File: src/rtl/decode_ctrl_pipe.sv
// decode_ctrl_pipe: decodes instructions into EX/WB control with stall/flush, forwarding, GPIO CSR window and instret.
// Define RV32M_EN to decode MUL/MULH/MULHU; otherwise those encodings are illegal.
module decode_ctrl_pipe #(
    parameter int NUM_IO = 3,
    parameter logic [NUM_IO-1:0] IN_MASK = 3'b011,
    parameter int CNT_W = 32,
    localparam int RW = NUM_IO > 1 ? $clog2(NUM_IO) : 1
) (
    input  logic              clk,
    input  logic              rst_n,
    input  logic [31:0]       instr,
    input  logic              valid_in,
    input  logic              stall,
    input  logic              flush,
    output logic              valid_EX,
    output logic [3:0]        aluop_EX,
    output logic              alusrc_EX,
    output logic [1:0]        regsel_EX,
    output logic              regwrite_EX,
    output logic [4:0]        rd_EX,
    output logic [NUM_IO-1:0] gpio_we_EX,
    output logic [RW-1:0]     gpio_rsel_EX,
    output logic              illegal_EX,
    output logic              regwrite_WB,
    output logic [4:0]        rd_WB,
    output logic [1:0]        regsel_WB,
    output logic              fwd_a,
    output logic              fwd_b,
    output logic [CNT_W-1:0]  instret
);
    logic [6:0] op, f7;
    logic [2:0] f3;
    logic [4:0] rd;
    logic [11:0] csr;
    logic [3:0] idx;
    logic [15:0] mask16;
    logic live, in_win, r_ok, i_ok;
    logic [3:0] r_op, i_op;
    logic d_illegal, d_alusrc, d_wr;
    logic [3:0] d_aluop;
    logic [1:0] d_regsel;
    logic [4:0] d_rd;
    logic [NUM_IO-1:0] d_we;
    logic [RW-1:0] d_rsel;
    assign op = instr[6:0];
    assign rd = instr[11:7];
    assign f3 = instr[14:12];
    assign f7 = instr[31:25];
    assign csr = instr[31:20];
    assign idx = csr[3:0];
    assign mask16 = 16'(IN_MASK);
    assign in_win = csr[11:8] == 4'hF && 32'(csr[7:0]) < NUM_IO;
    // flush shares the bubble path with valid_in=0
    assign live = valid_in && !flush;
    always_comb begin
        r_ok = 1'b1;
        r_op = 4'b0000;
        case ({f7, f3})
            {7'h00, 3'b000}: r_op = 4'b0011;
            {7'h20, 3'b000}: r_op = 4'b0100;
            {7'h00, 3'b001}: r_op = 4'b1000;
            {7'h00, 3'b010}: r_op = 4'b1100;
            {7'h00, 3'b011}: r_op = 4'b1101;
            {7'h00, 3'b100}: r_op = 4'b0010;
            {7'h00, 3'b101}: r_op = 4'b1001;
            {7'h20, 3'b101}: r_op = 4'b1010;
            {7'h00, 3'b110}: r_op = 4'b0001;
            {7'h00, 3'b111}: r_op = 4'b0000;
`ifdef RV32M_EN
            {7'h01, 3'b000}: r_op = 4'b0101;
            {7'h01, 3'b001}: r_op = 4'b0110;
            {7'h01, 3'b011}: r_op = 4'b0111;
`endif
            default: r_ok = 1'b0;
        endcase
    end
    always_comb begin
        i_ok = 1'b1;
        i_op = 4'b0000;
        case (f3)
            3'b000: i_op = 4'b0011;
            3'b100: i_op = 4'b0010;
            3'b110: i_op = 4'b0001;
            3'b111: i_op = 4'b0000;
            3'b001: begin i_op = 4'b1000; i_ok = f7 == 7'h00; end
            3'b101: begin i_op = f7 == 7'h20 ? 4'b1010 : 4'b1001; i_ok = f7 == 7'h00 || f7 == 7'h20; end
            default: i_ok = 1'b0;
        endcase
    end
    always_comb begin
        d_illegal = 1'b0;
        d_aluop = 4'b0000;
        d_alusrc = 1'b0;
        d_regsel = 2'b00;
        d_wr = 1'b0;
        d_we = '0;
        d_rsel = '0;
        if (live) begin
            if (op == 7'h33 && r_ok) begin
                d_aluop = r_op;
                d_regsel = 2'b10;
                d_wr = 1'b1;
            end else if (op == 7'h13 && i_ok) begin
                d_aluop = i_op;
                d_alusrc = 1'b1;
                d_regsel = 2'b10;
                d_wr = 1'b1;
            end else if (op == 7'h37) begin
                d_regsel = 2'b01;
                d_wr = 1'b1;
            end else if (op == 7'h73 && f3 == 3'b001 && in_win) begin
                if (mask16[idx]) begin
                    d_wr = 1'b1;
                    d_rsel = RW'(idx);
                end else d_we = NUM_IO'(1) << idx;
            end else d_illegal = 1'b1;
        end
        d_wr = d_wr && rd != 5'd0;
        d_rd = d_wr ? rd : 5'd0;
    end
    always_ff @(posedge clk or negedge rst_n) begin
        if (!rst_n) begin
            valid_EX <= 1'b0;
            aluop_EX <= '0;
            alusrc_EX <= 1'b0;
            regsel_EX <= '0;
            regwrite_EX <= 1'b0;
            rd_EX <= '0;
            gpio_we_EX <= '0;
            gpio_rsel_EX <= '0;
            illegal_EX <= 1'b0;
            regwrite_WB <= 1'b0;
            rd_WB <= '0;
            regsel_WB <= '0;
            instret <= '0;
        end else begin
            if (flush || !stall) begin
                valid_EX <= live;
                aluop_EX <= d_aluop;
                alusrc_EX <= d_alusrc;
                regsel_EX <= d_regsel;
                regwrite_EX <= d_wr;
                rd_EX <= d_rd;
                gpio_we_EX <= d_we;
                gpio_rsel_EX <= d_rsel;
                illegal_EX <= d_illegal;
            end
            regwrite_WB <= !stall && valid_EX && regwrite_EX;
            rd_WB <= stall ? 5'd0 : rd_EX;
            regsel_WB <= stall ? 2'b00 : regsel_EX;
            if (valid_EX && !illegal_EX && !stall) instret <= instret + CNT_W'(1);
        end
    end
    assign fwd_a = regwrite_EX && valid_EX && rd_EX != 5'd0 && rd_EX == instr[19:15];
    assign fwd_b = regwrite_EX && valid_EX && rd_EX != 5'd0 && rd_EX == instr[24:20];
endmodule

File: config.mk
export PLATFORM = asap7
export DESIGN_NAME = decode_ctrl_pipe
export DESIGN_NICKNAME = d
export VERILOG_FILES = /design/src/rtl/decode_ctrl_pipe.sv
export SDC_FILE = /design/constraint.sdc
export NUM_CORES = 1
export LEC_CHECK = 0
export BUFFER_PORTS_ARGS = -buffer_cell BUFx2_ASAP7_75t_R
export CAP_MARGIN = 20
export CORE_MARGIN = 1.2
export CORE_UTILIZATION = 49
export CORNER = WC
export CTS_CLUSTER_SIZE = 24
export DETAILED_ROUTE_END_ITERATION = 7
export GPL_TIMING_DRIVEN = 0
export PLACE_DENSITY = 0.79
export SYNTH_ARGS = -nofsm -noshare
export SYNTH_HDL_FRONTEND = slang
export SYNTH_SLANG_ARGS = --single-unit
File: constraint.sdc
# times in ps, capacitances in fF
create_clock -name clk -period 515 [get_ports clk]
set_clock_uncertainty 15 [all_clocks]
set_input_delay 103 -clock clk [delete_from_list [all_inputs] [get_ports clk]]
set_output_delay 103 -clock clk [all_outputs]
set_load 2 [all_outputs]
; Yosys cells after proc, flatten, opt, wreduce, memory -nomap -nowiden
; Memories as Yosys holds them, arrays and structs flattened.
; Index checks and enable logic that the tools add are counted.
[word_totals]
ff_bits = 60
out_inout_bits = 62
n_memories = 1
rom_bits = 16
wordCells = 109
inputBits = 37
[classes]
add_sub_neg = 1
muxes = 42
shift = 1
n_reduce_logical = 27
magnitude_cmp = 2
n_eq_ne = 22
[memory_table]
columns = memory, words, width, rd, rd_clocked_by_memory_dff, write_ports, line_no
row1 = (no name shown), 16, 1, 1, 0, 0, 112  ; if (mask16[idx]) begin
[ops]
columns = op, n
row1 = "10-bit by 3-bit == test with 1-bit output, second input constant", 4
row2 = 4-bit case mux with 9 select lines, 1
row3 = "32-bit by 1-bit adder with 32-bit output, second input constant", 1
row4 = 2-bit 2-to-1 mux, 11
row5 = "7-bit by 6-bit == test with 1-bit output, second input constant", 3
row6 = "10-bit by 2-bit == test with 1-bit output, second input constant", 2
row7 = "10-bit by 9-bit == test with 1-bit output, second input constant", 2
row8 = 4-bit case mux with 5 select lines, 1
row9 = 3-bit 2-to-1 mux, 6
row10 = 1-bit 2-to-1 mux, 17
row11 = 1-bit logical AND, 15
row12 = "3-bit == test, second input constant", 4
row13 = 4-bit 2-to-1 mux, 3
row14 = "10-bit by 1-bit == test with 1-bit output, second input constant", 1
row15 = 5-bit == test, 2
row16 = 10-bit logical NOT, 1
row17 = 5-bit 2-to-1 mux, 2
row18 = 5-bit nonzero test, 2
row19 = 10-bit OR reduction, 1
row20 = "8-bit by 2-bit < comparator with 1-bit output, second input constant", 1
row21 = "7-bit by 5-bit == test with 1-bit output, second input constant", 1
row22 = "7-bit == test, second input constant", 1
row23 = 7-bit logical NOT, 1
row24 = "4-bit by 5-bit < comparator with 1-bit output, second input constant", 1
row25 = 8 further kinds, 11

; Longest topological paths before layout
; Gate-level depths: netlist of run 1.
[depth]
word_depth = 10
mapped_depth = 7
ltp_nobuf = 5

; Worst setup path after synthesis of run 1
; Ideal clock, no wire load.
[synth_timing]
kind = reg2reg
start = register instret[8]
end = register instret[31]
n_path_buf = 1
setup_time_ps = 38.0
required_ps = 462.0
period_less_slack_ps = 519.3
path_slack_ps = -4.3
t_arrival_ps = 466.3
path_stages_with_launch = 7
cell_sequence = DFFASRHQNx1 OR4x1 OR4x1 OR5x1 BUFx6f OR5x1 XNOR2x1
[synth_via]
elab_chain_cells = 1
[synth_rtl]
columns = item, line_no
row1 = "start, declared", 29  ; output logic [CNT_W-1:0] instret
row2 = "start signal, assigned", 151  ; if (valid_EX && !illegal_EX && !stall) instret <= instret + CNT_W'(1);
row3 = 32-bit by 1-bit adder with 32-bit output, 151
; Every way passes these cells.
; A chain may end at the register's enable or synchronous reset.

; Worst setup path in the final report of run 1
[layout_timing]
start = register rd_EX[4]
end = output fwd_b
[layout_via]
elab_chain_cells = 3
word_cells_on_any_way = 4
cone_classes = 1 x eq/ne / 3 x reduce/logical
[layout_rtl]
columns = item, line_no
row1 = "start, declared", 20  ; output logic [4:0] rd_EX,
row2 = "start signal, assigned", 143  ; rd_EX <= d_rd;
row3 = 5-bit nonzero test, 155  ; assign fwd_b = regwrite_EX && valid_EX && rd_EX != 5'd0 && rd_EX == instr[24:20];
row4 = 1-bit logical AND, 155
row5 = 1-bit logical AND *, 155
row6 = "end, declared", 28  ; output logic fwd_b,
; Every way passes the cells marked *; elsewhere a longest branch is shown, timed or not.

==> run summary, run 1 <==
STA
---------------------------------------------------------------------------
Max-slew violation count .....................................            0
Achievable Freq ..............................................     1940 MHz
Final period util ............................................        99.9%
Setup tns final ..............................................         0 ps
Unrepaired setup endpoints after global routing ..............          yes
Worst hold-check slack .......................................      8.67 ps
Actual slew at the worst max-slew pin ........................      93.0 ps
Final period demand of the worst path ........................       515 ps
Number of failing hold endpoints at the final stage ..........            0
Number of setup violations in the final report ...............            0
Worst max-slew margin expressed relative to the limit ........        70.9%

SETUP PATH
---------------------------------------------------------------------------
Crit-path leading delay family ...............................   flip-flops
Count of buffer and inverter cells on the critical path ......            2
Worst R2R End ................................................  instret[31]
R2r worst-path depth .........................................            6
Reg2reg start ................................................  instret[18]
CP Launch Type ...............................................         flop
Crit-path slowest cell ....................................... DFFASRHQNx1_ASAP7_75t_R
Cell with the most instances on the worst path ............... BUFx3_ASAP7_75t_R
Kind of critical path ........................................      reg2out
Worst reg-to-reg setup slack .................................         6 ps
Cells along the critical path ................................ BUFx3 -> XOR2x2 -> AND3x1 -> AND4x1 -> BUFx3
Crit path largest cell delay .................................       108 ps
Arrival @ worst endpoint .....................................       397 ps
Critical Path Sink Type ......................................  output port
Stages on the worst setup path ...............................            5
Worst endpoint required time .................................       397 ps
Largest driver fanout on the critical path ...................            3

CELLS AND AREA
---------------------------------------------------------------------------
Utilization after layout .....................................        67.9%
Post-synthesis to final-layout area growth ...................        32.2%
Filler instances .............................................          505
Layout cell share with drive strength beyond 1 ...............        39.9%
Final Net Count ..............................................          563
Count of inserted antenna diode cells ........................            0

PLACE
---------------------------------------------------------------------------
Global placement routability congestion ......................        0.535
Placed wire-length estimate ..................................       808 um
Port Buffer Count ............................................           92

CTS
---------------------------------------------------------------------------
Worst skew pair latency ......................................        90 ps
Inserted Clock Buffers .......................................            9
Clock H-tree levels ..........................................            3
Clock Path Buffers ...........................................            2
CTS root buf ................................................. BUFx2_ASAP7_75t_R
CTS tree .....................................................         done
Sink Count ...................................................           57
Clock slew at reported path FFs ..............................        46 ps

SYNTH
---------------------------------------------------------------------------
Most common library cells after synthesis .................... INVx1_ASAP7_75t_R, DFFASRHQNx1_ASAP7_75t_R, XNOR2x2_ASAP7_75t_R
Most instantiated library cell after synthesis ............... INVx1_ASAP7_75t_R
Area fraction of the dominant cell type after synthesis ......        45.5%
Leading area contributor after synthesis ..................... DFFASRHQNx1_ASAP7_75t_R
Average cell area after synthesis ............................   0.140 um^2
Cell area after technology mapping ...........................    47.5 um^2
Synthesized instance count ...................................          338
Unique cell type count in the Yosys netlist ..................           30
Seq/Total Area, Yosys ........................................        45.5%
Yosys warning count ..........................................            1
Post-synth ARST share ........................................         100%
Most area-consuming cells after synthesis .................... DFFASRHQNx1_ASAP7_75t_R, XNOR2x2_ASAP7_75t_R, INVx1_ASAP7_75t_R, OR3x1_ASAP7_75t_R, XOR2x2_ASAP7_75t_R
Seq cells post-synth .........................................           57
Leading register cell type out of synthesis .................. DFFASRHQNx1_ASAP7_75t_R

GLOBAL ROUTE
---------------------------------------------------------------------------
Global-route wire length before repair .......................      1630 um
Overall overflow remaining after global route ................            0
Maximum number of pins on one net before global-route repair .           30
GRT Util Overall .............................................        8.30%
Vias in the first global route ...............................         3534

ROUTING
---------------------------------------------------------------------------
Final routed DRC violation total .............................            0
Drt first pass iters .........................................            4
Amount of wire on M4 after detailed routing ..................       126 um
Via density per instance .....................................         6.07
Post-DRT Antenna Nets ........................................            0
Violation count after the first detailed-route iteration .....           60
Drt total wl .................................................      1010 um
WL M3 ........................................................       500 um
Average wire per standard cell ...............................      1.67 um
Routed M2 length .............................................       339 um
Number of vias after detailed routing ........................         3651

POWER AND IR DROP
---------------------------------------------------------------------------
Leakage dissipation ..........................................       630 nW
Largest voltage drop on the vdd net ..........................      1980 uV
Power density over the cells ................................. 3610 nW/um^2

FLOORPLAN
---------------------------------------------------------------------------
Floorplan die width ..........................................      12.2 um
Total number of placement rows ...............................           35
Vertical die dimension .......................................      12.2 um
Starting density of the core .................................        51.4%
IO Count .....................................................           99
Die Area .....................................................     150 um^2
Placeable core area ..........................................    92.4 um^2

STATUS
---------------------------------------------------------------------------
Outcome ......................................................    completed

HOLD PATH
---------------------------------------------------------------------------
Type of the most critical hold path ..........................     in2async

JOB
---------------------------------------------------------------------------
Number of maximum-capacitance constraint violations ..........            0

## how the worst max path moves through the flow
stage | to | startpoint | slack (ps)
floorplan | instret[31] | instret[8] | -3
global placement | instret[31] | instret[8] | -22
detailed placement | instret[31] | instret[8] | -27
CTS | fwd_b | rd_EX[4] | -2
global route | fwd_b | rd_EX[4] | -16
finish | fwd_b | rd_EX[4] | 0.5
## report_power, final
part | switching [W] | internal [W]
sequential | 0.00000919 | 0.0000844
combinational | 0.0000312 | 0.0000297
clock | 0.0000360 | 0.0000353
total | 0.0000764 | 0.000149
## kinds of logic after synthesis
group	share of synthesized area [%]
AND/OR/NAND/NOR	23.4
AO/OA/AOI/OAI	7.62
XOR/XNOR	14.0
buffers and inverters	9.34
other	0.184
flip-flops	45.5
## metal layers
layer	GRT usage [%]	part of all wire, %
M7	0	0
M6	0	0
M5	2.47	3.8
M4	4.42	13
M3	16.9	50
M2	16.9	34
## state kept, by name (all words and copies together) (netlist names)
register / count
instret: 32
regsel_EX: 2
gpio_rsel_EX: 1
regwrite_WB: 1
rd_WB: 5
valid_EX: 1
rd_EX: 5
aluop_EX: 4
alusrc_EX: 1
illegal_EX: 1
regwrite_EX: 1
regsel_WB: 2
gpio_we_EX: 1
## timing repair
item | CTS | global route
gates resized for setup | 3 | 0
setup buffers | 20 | 4
endpoints found under the hold margin | 10 | 0
hold buffers | 1 | 0
endpoints found under the setup margin | 9 | 5
pin swaps | 5 | 4
## area by class of cell
class                   count  area (um^2)  area share [%]
flip-flops and latches     57         21.6            34.4
multi-input cells         190         21.3            34.0
repair buffers            119         9.19            14.6
inverters                  73         3.19            5.09
tie cells                  60         2.62            4.18
well taps                  70         2.04            3.25
clock buffers              15         1.43            2.28
plain buffers              16         1.24            1.97
clock inverters             1       0.0875           0.139
## cell usage in the layout, fill, tap and decap left out, types with 5 or more instances in the layout
cell,instances
BUFx2_ASAP7_75t_R,137
AND4x1_ASAP7_75t_R,11
OR3x1_ASAP7_75t_R,21
NAND2x1_ASAP7_75t_R,5
XOR2x2_ASAP7_75t_R,10
NOR2x1_ASAP7_75t_R,14
BUFx3_ASAP7_75t_R,7
INVx1_ASAP7_75t_R,73
TIEHIx1_ASAP7_75t_R,57
AND5x1_ASAP7_75t_R,6
AND3x1_ASAP7_75t_R,17
DFFASRHQNx1_ASAP7_75t_R,57
OR4x1_ASAP7_75t_R,14
AND2x2_ASAP7_75t_R,13
AO21x1_ASAP7_75t_R,14
XNOR2x2_ASAP7_75t_R,27
OR5x1_ASAP7_75t_R,9
## per-stage QoR
stage	setup slack, ps	area, um^2	power [W]	instances
final	0.476	62.8	0.000226	601
after CTS	-2.25	62.5	0.000227	597
after detailed placement	-26.7	59.3	0.000156	560
after global placement	-21.8	58.8	0.000154	558
after global routing	-15.5	62.8	0.000235	601
after floorplan	-2.65	50.0	0.000134	396
(Power assumes the default switching activity.)
==> run 2, diff against run 1 <==
--- a/config.mk
+++ b/config.mk
@@ -7,13 +7,15 @@
 export LEC_CHECK = 0
 export BUFFER_PORTS_ARGS = -buffer_cell BUFx2_ASAP7_75t_R
 export CAP_MARGIN = 20
+export CELL_PAD_IN_SITES_DETAIL_PLACEMENT = 1
+export CELL_PAD_IN_SITES_GLOBAL_PLACEMENT = 2
 export CORE_MARGIN = 1.2
-export CORE_UTILIZATION = 49
+export CORE_UTILIZATION = 31
 export CORNER = WC
 export CTS_CLUSTER_SIZE = 24
 export DETAILED_ROUTE_END_ITERATION = 7
 export GPL_TIMING_DRIVEN = 0
-export PLACE_DENSITY = 0.79
+export PLACE_DENSITY_LB_ADDON = 0.1
 export SYNTH_ARGS = -nofsm -noshare
 export SYNTH_HDL_FRONTEND = slang
 export SYNTH_SLANG_ARGS = --single-unit
==> run summary, run 2 (synthesis results as in run 1) <==
PLACE
---------------------------------------------------------------------------
Global placement routability congestion ......................        0.511
Placed wire-length estimate ..................................       907 um
Port Buffer Count ............................................           92
Worst slack, placed ..........................................     -27.7 ps
Post-placement cell area .....................................    59.9 um^2

HOLD PATH
---------------------------------------------------------------------------
Type of the most critical hold path ..........................     in2async

STA
---------------------------------------------------------------------------
Max-slew violation count .....................................            0
Unrepaired setup endpoints after global routing ..............          yes
Number of failing hold endpoints at the final stage ..........            0
Actual slew at the worst max-slew pin ........................      95.3 ps
Final period util ............................................         100%
Number of setup violations in the final report ...............            2
Final period demand of the worst path ........................       516 ps
Achievable Freq ..............................................     1940 MHz
Final WS setup ...............................................    -0.662 ps
Worst max-slew margin expressed relative to the limit ........        70.2%

CELLS AND AREA
---------------------------------------------------------------------------
Commonest cells after routing, fill and taps aside ........... BUFx2_ASAP7_75t_R, INVx1_ASAP7_75t_R, DFFASRHQNx1_ASAP7_75t_R, TIEHIx1_ASAP7_75t_R, XNOR2x2_ASAP7_75t_R
Final Net Count ..............................................          558
Leading registers by flop count .............................. instret: 32 flops, rd_EX: 5 flops, rd_WB: 5 flops
Count of inserted antenna diode cells ........................            0
Layout cell share with drive strength beyond 1 ...............        39.4%
Post-synthesis to final-layout area growth ...................        33.8%
Most flop-heavy register .....................................      instret
Max FFs per register .........................................           32
Post-route cell area .........................................    63.5 um^2
Most common cell after layout, fill and taps aside ........... BUFx2_ASAP7_75t_R
Filler instances .............................................         1007

FLOORPLAN
---------------------------------------------------------------------------
IO Count .....................................................           99
Vertical die dimension .......................................      14.8 um
Die Area .....................................................     218 um^2
Starting density of the core .................................        31.7%
Total number of placement rows ...............................           45
Placeable core area ..........................................     150 um^2
Floorplan die width ..........................................      14.8 um

ROUTING
---------------------------------------------------------------------------
Number of vias after detailed routing ........................         3599
Amount of wire on M4 after detailed routing ..................        93 um
WL M3 ........................................................       548 um
Average wire per standard cell ...............................      1.85 um
Violation count after the first detailed-route iteration .....           55
Final routed DRC violation total .............................            0
Drt first pass iters .........................................            3
Post-DRT Antenna Nets ........................................            0
Via density per instance .....................................         5.84
Drt total wl .................................................      1140 um
Routed M2 length .............................................       448 um

CTS
---------------------------------------------------------------------------
Clock slew at reported path FFs ..............................        31 ps
Clock Path Buffers ...........................................            2
Clock H-tree levels ..........................................            3
Sink Count ...................................................           57
Worst skew pair latency ......................................        90 ps
CTS tree .....................................................         done
Inserted Clock Buffers .......................................            9
CTS root buf ................................................. BUFx4_ASAP7_75t_R

SETUP PATH
---------------------------------------------------------------------------
Cell with the most instances on the worst path ............... OR5x1_ASAP7_75t_R
Cells along the critical path ................................ OR5x1 -> OR4x1 -> OR5x1 -> BUFx6f -> OR5x1 -> XNOR2x1
Largest driver fanout on the critical path ...................            9
Critical Path Sink Type ......................................         flop
Arrival @ worst endpoint .....................................       560 ps
Crit path largest cell delay .................................        99 ps
R2r worst-path depth .........................................            6
CP Launch Type ...............................................         flop
Worst endpoint required time .................................       560 ps
Crit-path slowest cell ....................................... DFFASRHQNx1_ASAP7_75t_R
Kind of critical path ........................................      reg2reg

POWER AND IR DROP
---------------------------------------------------------------------------
Leakage dissipation ..........................................       640 nW
Tot Pwr ......................................................   0.000249 W
Largest voltage drop on the vdd net ..........................      1270 uV
Power density over the cells ................................. 3920 nW/um^2

GLOBAL ROUTE
---------------------------------------------------------------------------
Overall overflow remaining after global route ................            0
Vias in the first global route ...............................         3651
GRT Util Overall .............................................        6.50%
Maximum number of pins on one net before global-route repair .           23
Global-route wire length before repair .......................      1780 um

STATUS
---------------------------------------------------------------------------
Outcome ...................................................... finished, violations left
Failing checks ............................................... negative setup slack

JOB
---------------------------------------------------------------------------
Number of maximum-capacitance constraint violations ..........            0

-- run 2: stage by stage --
step | TNS [ps] | instances | utilization, % | hold slack, ps
after floorplan | -2.65 | 396 | - | 59.8
after global placement | -124 | 578 | 39.7 | 71.7
after detailed placement | -127 | 580 | 40.1 | 71.6
after CTS | -12.1 | 612 | 42.3 | 18.4
after global routing | -74.9 | 616 | 42.5 | 16.3
final | -0.853 | 616 | 42.5 | 18.6
-- run 2: worst max-delay path: cells and delay by family (launching register included) --
kind	cells	cell delay, ps
simple gates	4	313
xor+xnor	1	21
flops	1	99
buf+inv	1	36
-- run 2: routing by layer --
metal | track usage (%) | vias to the layer above | part of all wire [%]
M7 | 0 | - | 0
M2 | 13.2 | 1988 | 39
M4 | 3.38 | 56 | 8.2
M3 | 13.1 | 144 | 48
M5 | 2.15 | 0 | 4.5
M1 | - | 1411 | -
M6 | 0 | 0 | 0
-- run 2: worst paths after layout --
kind                         startpoint       endpoint  slack (ps)
max                         instret[16]    instret[31]        -0.7
min                               rst_n    instret[17]          19
max reg2reg                 instret[16]    instret[31]        -0.7
min reg2reg                regsel_EX[1]   regsel_WB[1]          68
max in group asynchronous         rst_n  gpio_we_EX[2]         335
min in group clk              instr[20]  gpio_we_EX[2]          52
-- run 2: repair_timing --
action,CTS,global route
gates resized for setup,3,0
hold endpoints to repair,16,0
setup endpoints to repair,9,8
cloned,0,0
hold buffers,1,0
setup buffers,15,4
pin swaps,5,5
-- run 2: cell type report --
cell class	count	area (um^2)	share of cell area, %
tie cells	60	2.62	4.13
well taps	90	2.62	4.13
clock buffers	14	1.88	2.96
inverters	73	3.19	5.03
repair buffers	114	8.85	13.9
multi-input cells	190	21.3	33.6
clock inverters	2	0.175	0.275
plain buffers	16	1.24	1.95
flip-flops and latches	57	21.6	34.0
-- run 2: power by group --
part	internal (W)	total, W	switching [W]
clock	0.0000552	0.0000939	0.0000386
sequential	0.0000847	0.0000942	0.00000937
combinational	0.0000295	0.0000609	0.0000310
total	0.000169	0.000249	0.0000789
==> run 3, diff against run 2 <==
--- a/config.mk
+++ b/config.mk
@@ -12,6 +12,7 @@
 export CORE_MARGIN = 1.2
 export CORE_UTILIZATION = 31
 export CORNER = WC
+export CTS_BUF_LIST = BUFx16f_ASAP7_75t_R
 export CTS_CLUSTER_SIZE = 24
 export DETAILED_ROUTE_END_ITERATION = 7
 export GPL_TIMING_DRIVEN = 0
==> run summary, run 3 (synthesis results as in run 1) <==
STATUS
---------------------------------------------------------------------------
Failing checks ............................................... negative setup slack
Outcome ...................................................... finished, violations left

FLOORPLAN
---------------------------------------------------------------------------
Vertical die dimension .......................................      14.8 um
Total number of placement rows ...............................           45
IO Count .....................................................           99
Floorplan die width ..........................................      14.8 um
Placeable core area ..........................................     150 um^2
Starting density of the core .................................        31.7%
Die Area .....................................................     218 um^2

CELLS AND AREA
---------------------------------------------------------------------------
Commonest cells after routing, fill and taps aside ........... BUFx2_ASAP7_75t_R, INVx1_ASAP7_75t_R, DFFASRHQNx1_ASAP7_75t_R, TIEHIx1_ASAP7_75t_R, XNOR2x2_ASAP7_75t_R
Post-route cell area .........................................    64.9 um^2
Most common cell after layout, fill and taps aside ........... BUFx2_ASAP7_75t_R
Filler instances .............................................         1010
FF+latch area ................................................    21.6 um^2
Layout cell share with drive strength beyond 1 ...............        39.5%
Leading registers by flop count .............................. instret: 32 flops, rd_EX: 5 flops, rd_WB: 5 flops
Count of inserted antenna diode cells ........................            0
Final Net Count ..............................................          559
Utilization after layout .....................................        43.4%
Most flop-heavy register .....................................      instret
Number of non-filler instances in the completed layout .......          617
Max FFs per register .........................................           32
Post-synthesis to final-layout area growth ...................        36.6%
Multi-input gate area ........................................    21.3 um^2

POWER AND IR DROP
---------------------------------------------------------------------------
Leakage dissipation ..........................................       669 nW
Power density over the cells ................................. 4670 nW/um^2
Largest voltage drop on the vdd net ..........................      1300 uV

SETUP PATH
---------------------------------------------------------------------------
Arrival @ worst endpoint .....................................       530 ps
Largest driver fanout on the critical path ...................            9
CP Launch Type ...............................................         flop
Kind of critical path ........................................      reg2reg
Worst reg-to-reg setup slack .................................   -0.0004 ps
Critical Path Sink Type ......................................         flop
Worst endpoint required time .................................       530 ps

STA
---------------------------------------------------------------------------
Actual slew at the worst max-slew pin ........................      95.4 ps
Setup tns final ..............................................         0 ps
Unrepaired setup endpoints after global routing ..............          yes
Number of setup violations in the final report ...............            0
Max-slew violation count .....................................            0
Final period util ............................................         100%
Number of failing hold endpoints at the final stage ..........            0
Worst max-slew margin expressed relative to the limit ........        70.2%
Final WS setup ............................................... -0.000389 ps
Final period demand of the worst path ........................       515 ps
Achievable Freq ..............................................     1940 MHz

ROUTING
---------------------------------------------------------------------------
Post-DRT Antenna Nets ........................................            0
Number of vias after detailed routing ........................         3621
WL M3 ........................................................       547 um
Drt first pass iters .........................................            4
Amount of wire on M4 after detailed routing ..................       100 um
Drt total wl .................................................      1140 um
Violation count after the first detailed-route iteration .....           67
Final routed DRC violation total .............................            0
Average wire per standard cell ...............................      1.85 um
Routed M2 length .............................................       443 um
Via density per instance .....................................         5.87

PLACE
---------------------------------------------------------------------------
Port Buffer Count ............................................           92
Placed cells .................................................          580
Global placement routability congestion ......................        0.511
Post-placement cell area .....................................    59.9 um^2
Placed wire-length estimate ..................................       907 um

CTS
---------------------------------------------------------------------------
Sink Count ...................................................           57
Clock slew at reported path FFs ..............................        15 ps
CTS root buf ................................................. BUFx16f_ASAP7_75t_R
CTS tree .....................................................         done
Clock Path Buffers ...........................................            2
Resized cells post-CTS .......................................            0
Inserted Clock Buffers .......................................            9
Clock H-tree levels ..........................................            3
Worst skew pair latency ......................................        67 ps

JOB
---------------------------------------------------------------------------
Number of maximum-capacitance constraint violations ..........            0

GLOBAL ROUTE
---------------------------------------------------------------------------
GRT Util Overall .............................................        6.55%
Global-route wire length before repair .......................      1770 um
Maximum number of pins on one net before global-route repair .           23
Overall overflow remaining after global route ................            0
Vias in the first global route ...............................         3577

HOLD PATH
---------------------------------------------------------------------------
Type of the most critical hold path ..........................     in2async

-- run 3: worst max-delay path: stages (launching register included) --
cell and delay (ps):
DFFASRHQNx1_ASAP7_75t_R 94, OR5x1_ASAP7_75t_R 82, OR4x1_ASAP7_75t_R 70, OR5x1_ASAP7_75t_R 82, BUFx6f_ASAP7_75t_R 36, OR5x1_ASAP7_75t_R 77, XNOR2x1_ASAP7_75t_R 21
-- run 3: per-layer routing --
metal | up-vias | part of all wire [%] | global-route usage [%]
M6 | 0 | 0 | 0
M4 | 58 | 8.8 | 3.38
M3 | 157 | 48 | 12.8
M7 | - | 0 | 0
M1 | 1413 | - | -
M2 | 1993 | 39 | 13.4
M5 | 0 | 4.4 | 2.61
-- run 3: cell type report --
class | count | area share (%)
tie | 60 | 4.05
timing repair buffer | 115 | 13.7
tap | 90 | 4.05
sequential | 57 | 33.3
inverter | 73 | 4.92
clock buffer | 9 | 4.45
multi-input combinational | 190 | 32.9
clock inverter | 7 | 0.719
buffer | 16 | 1.91
-- run 3: power by group --
part / total, W / internal (W) / switching (W)
logic: 0.0000609 / 0.0000295 / 0.0000309
registers: 0.0000950 / 0.0000855 / 0.00000938
clock network: 0.000147 / 0.0000968 / 0.0000503
-- run 3: worst paths after layout --
| path | startpoint | endpoint | cells after the start |
|---|---|---|---|
| setup reg to reg | instret[16] | instret[31] | 6 |
| min in group clk | regsel_EX[1] | regsel_WB[1] | 1 |
| hold / removal | rst_n | instret[17] | 1 |
| max in group asynchronous | rst_n | gpio_we_EX[2] | 3 |
| setup / recovery | instret[16] | instret[31] | 6 |
| hold reg to reg | regsel_EX[1] | regsel_WB[1] | 1 |
-- run 3: timing repair --
| item | in CTS | in global routing |
|---|---|---|
| setup buffers | 6 | 15 |
| endpoints found under the hold margin | 0 | 0 |
| hold buffers | 0 | 0 |
| endpoints found under the setup margin | 7 | 5 |
| pin swaps | 4 | 3 |
-- run 3: per-stage QoR --
step | total power, W | worst slack (ps) | hold WS, ps
after floorplan | 0.000134 | -2.65 | 59.8
after global placement | 0.000155 | -28.8 | 71.7
after detailed placement | 0.000157 | -27.7 | 71.6
after CTS | 0.000306 | 0.255 | 28.5
after global routing | 0.000315 | -11.4 | 28.7
final | 0.000303 | -0.000389 | 25.8
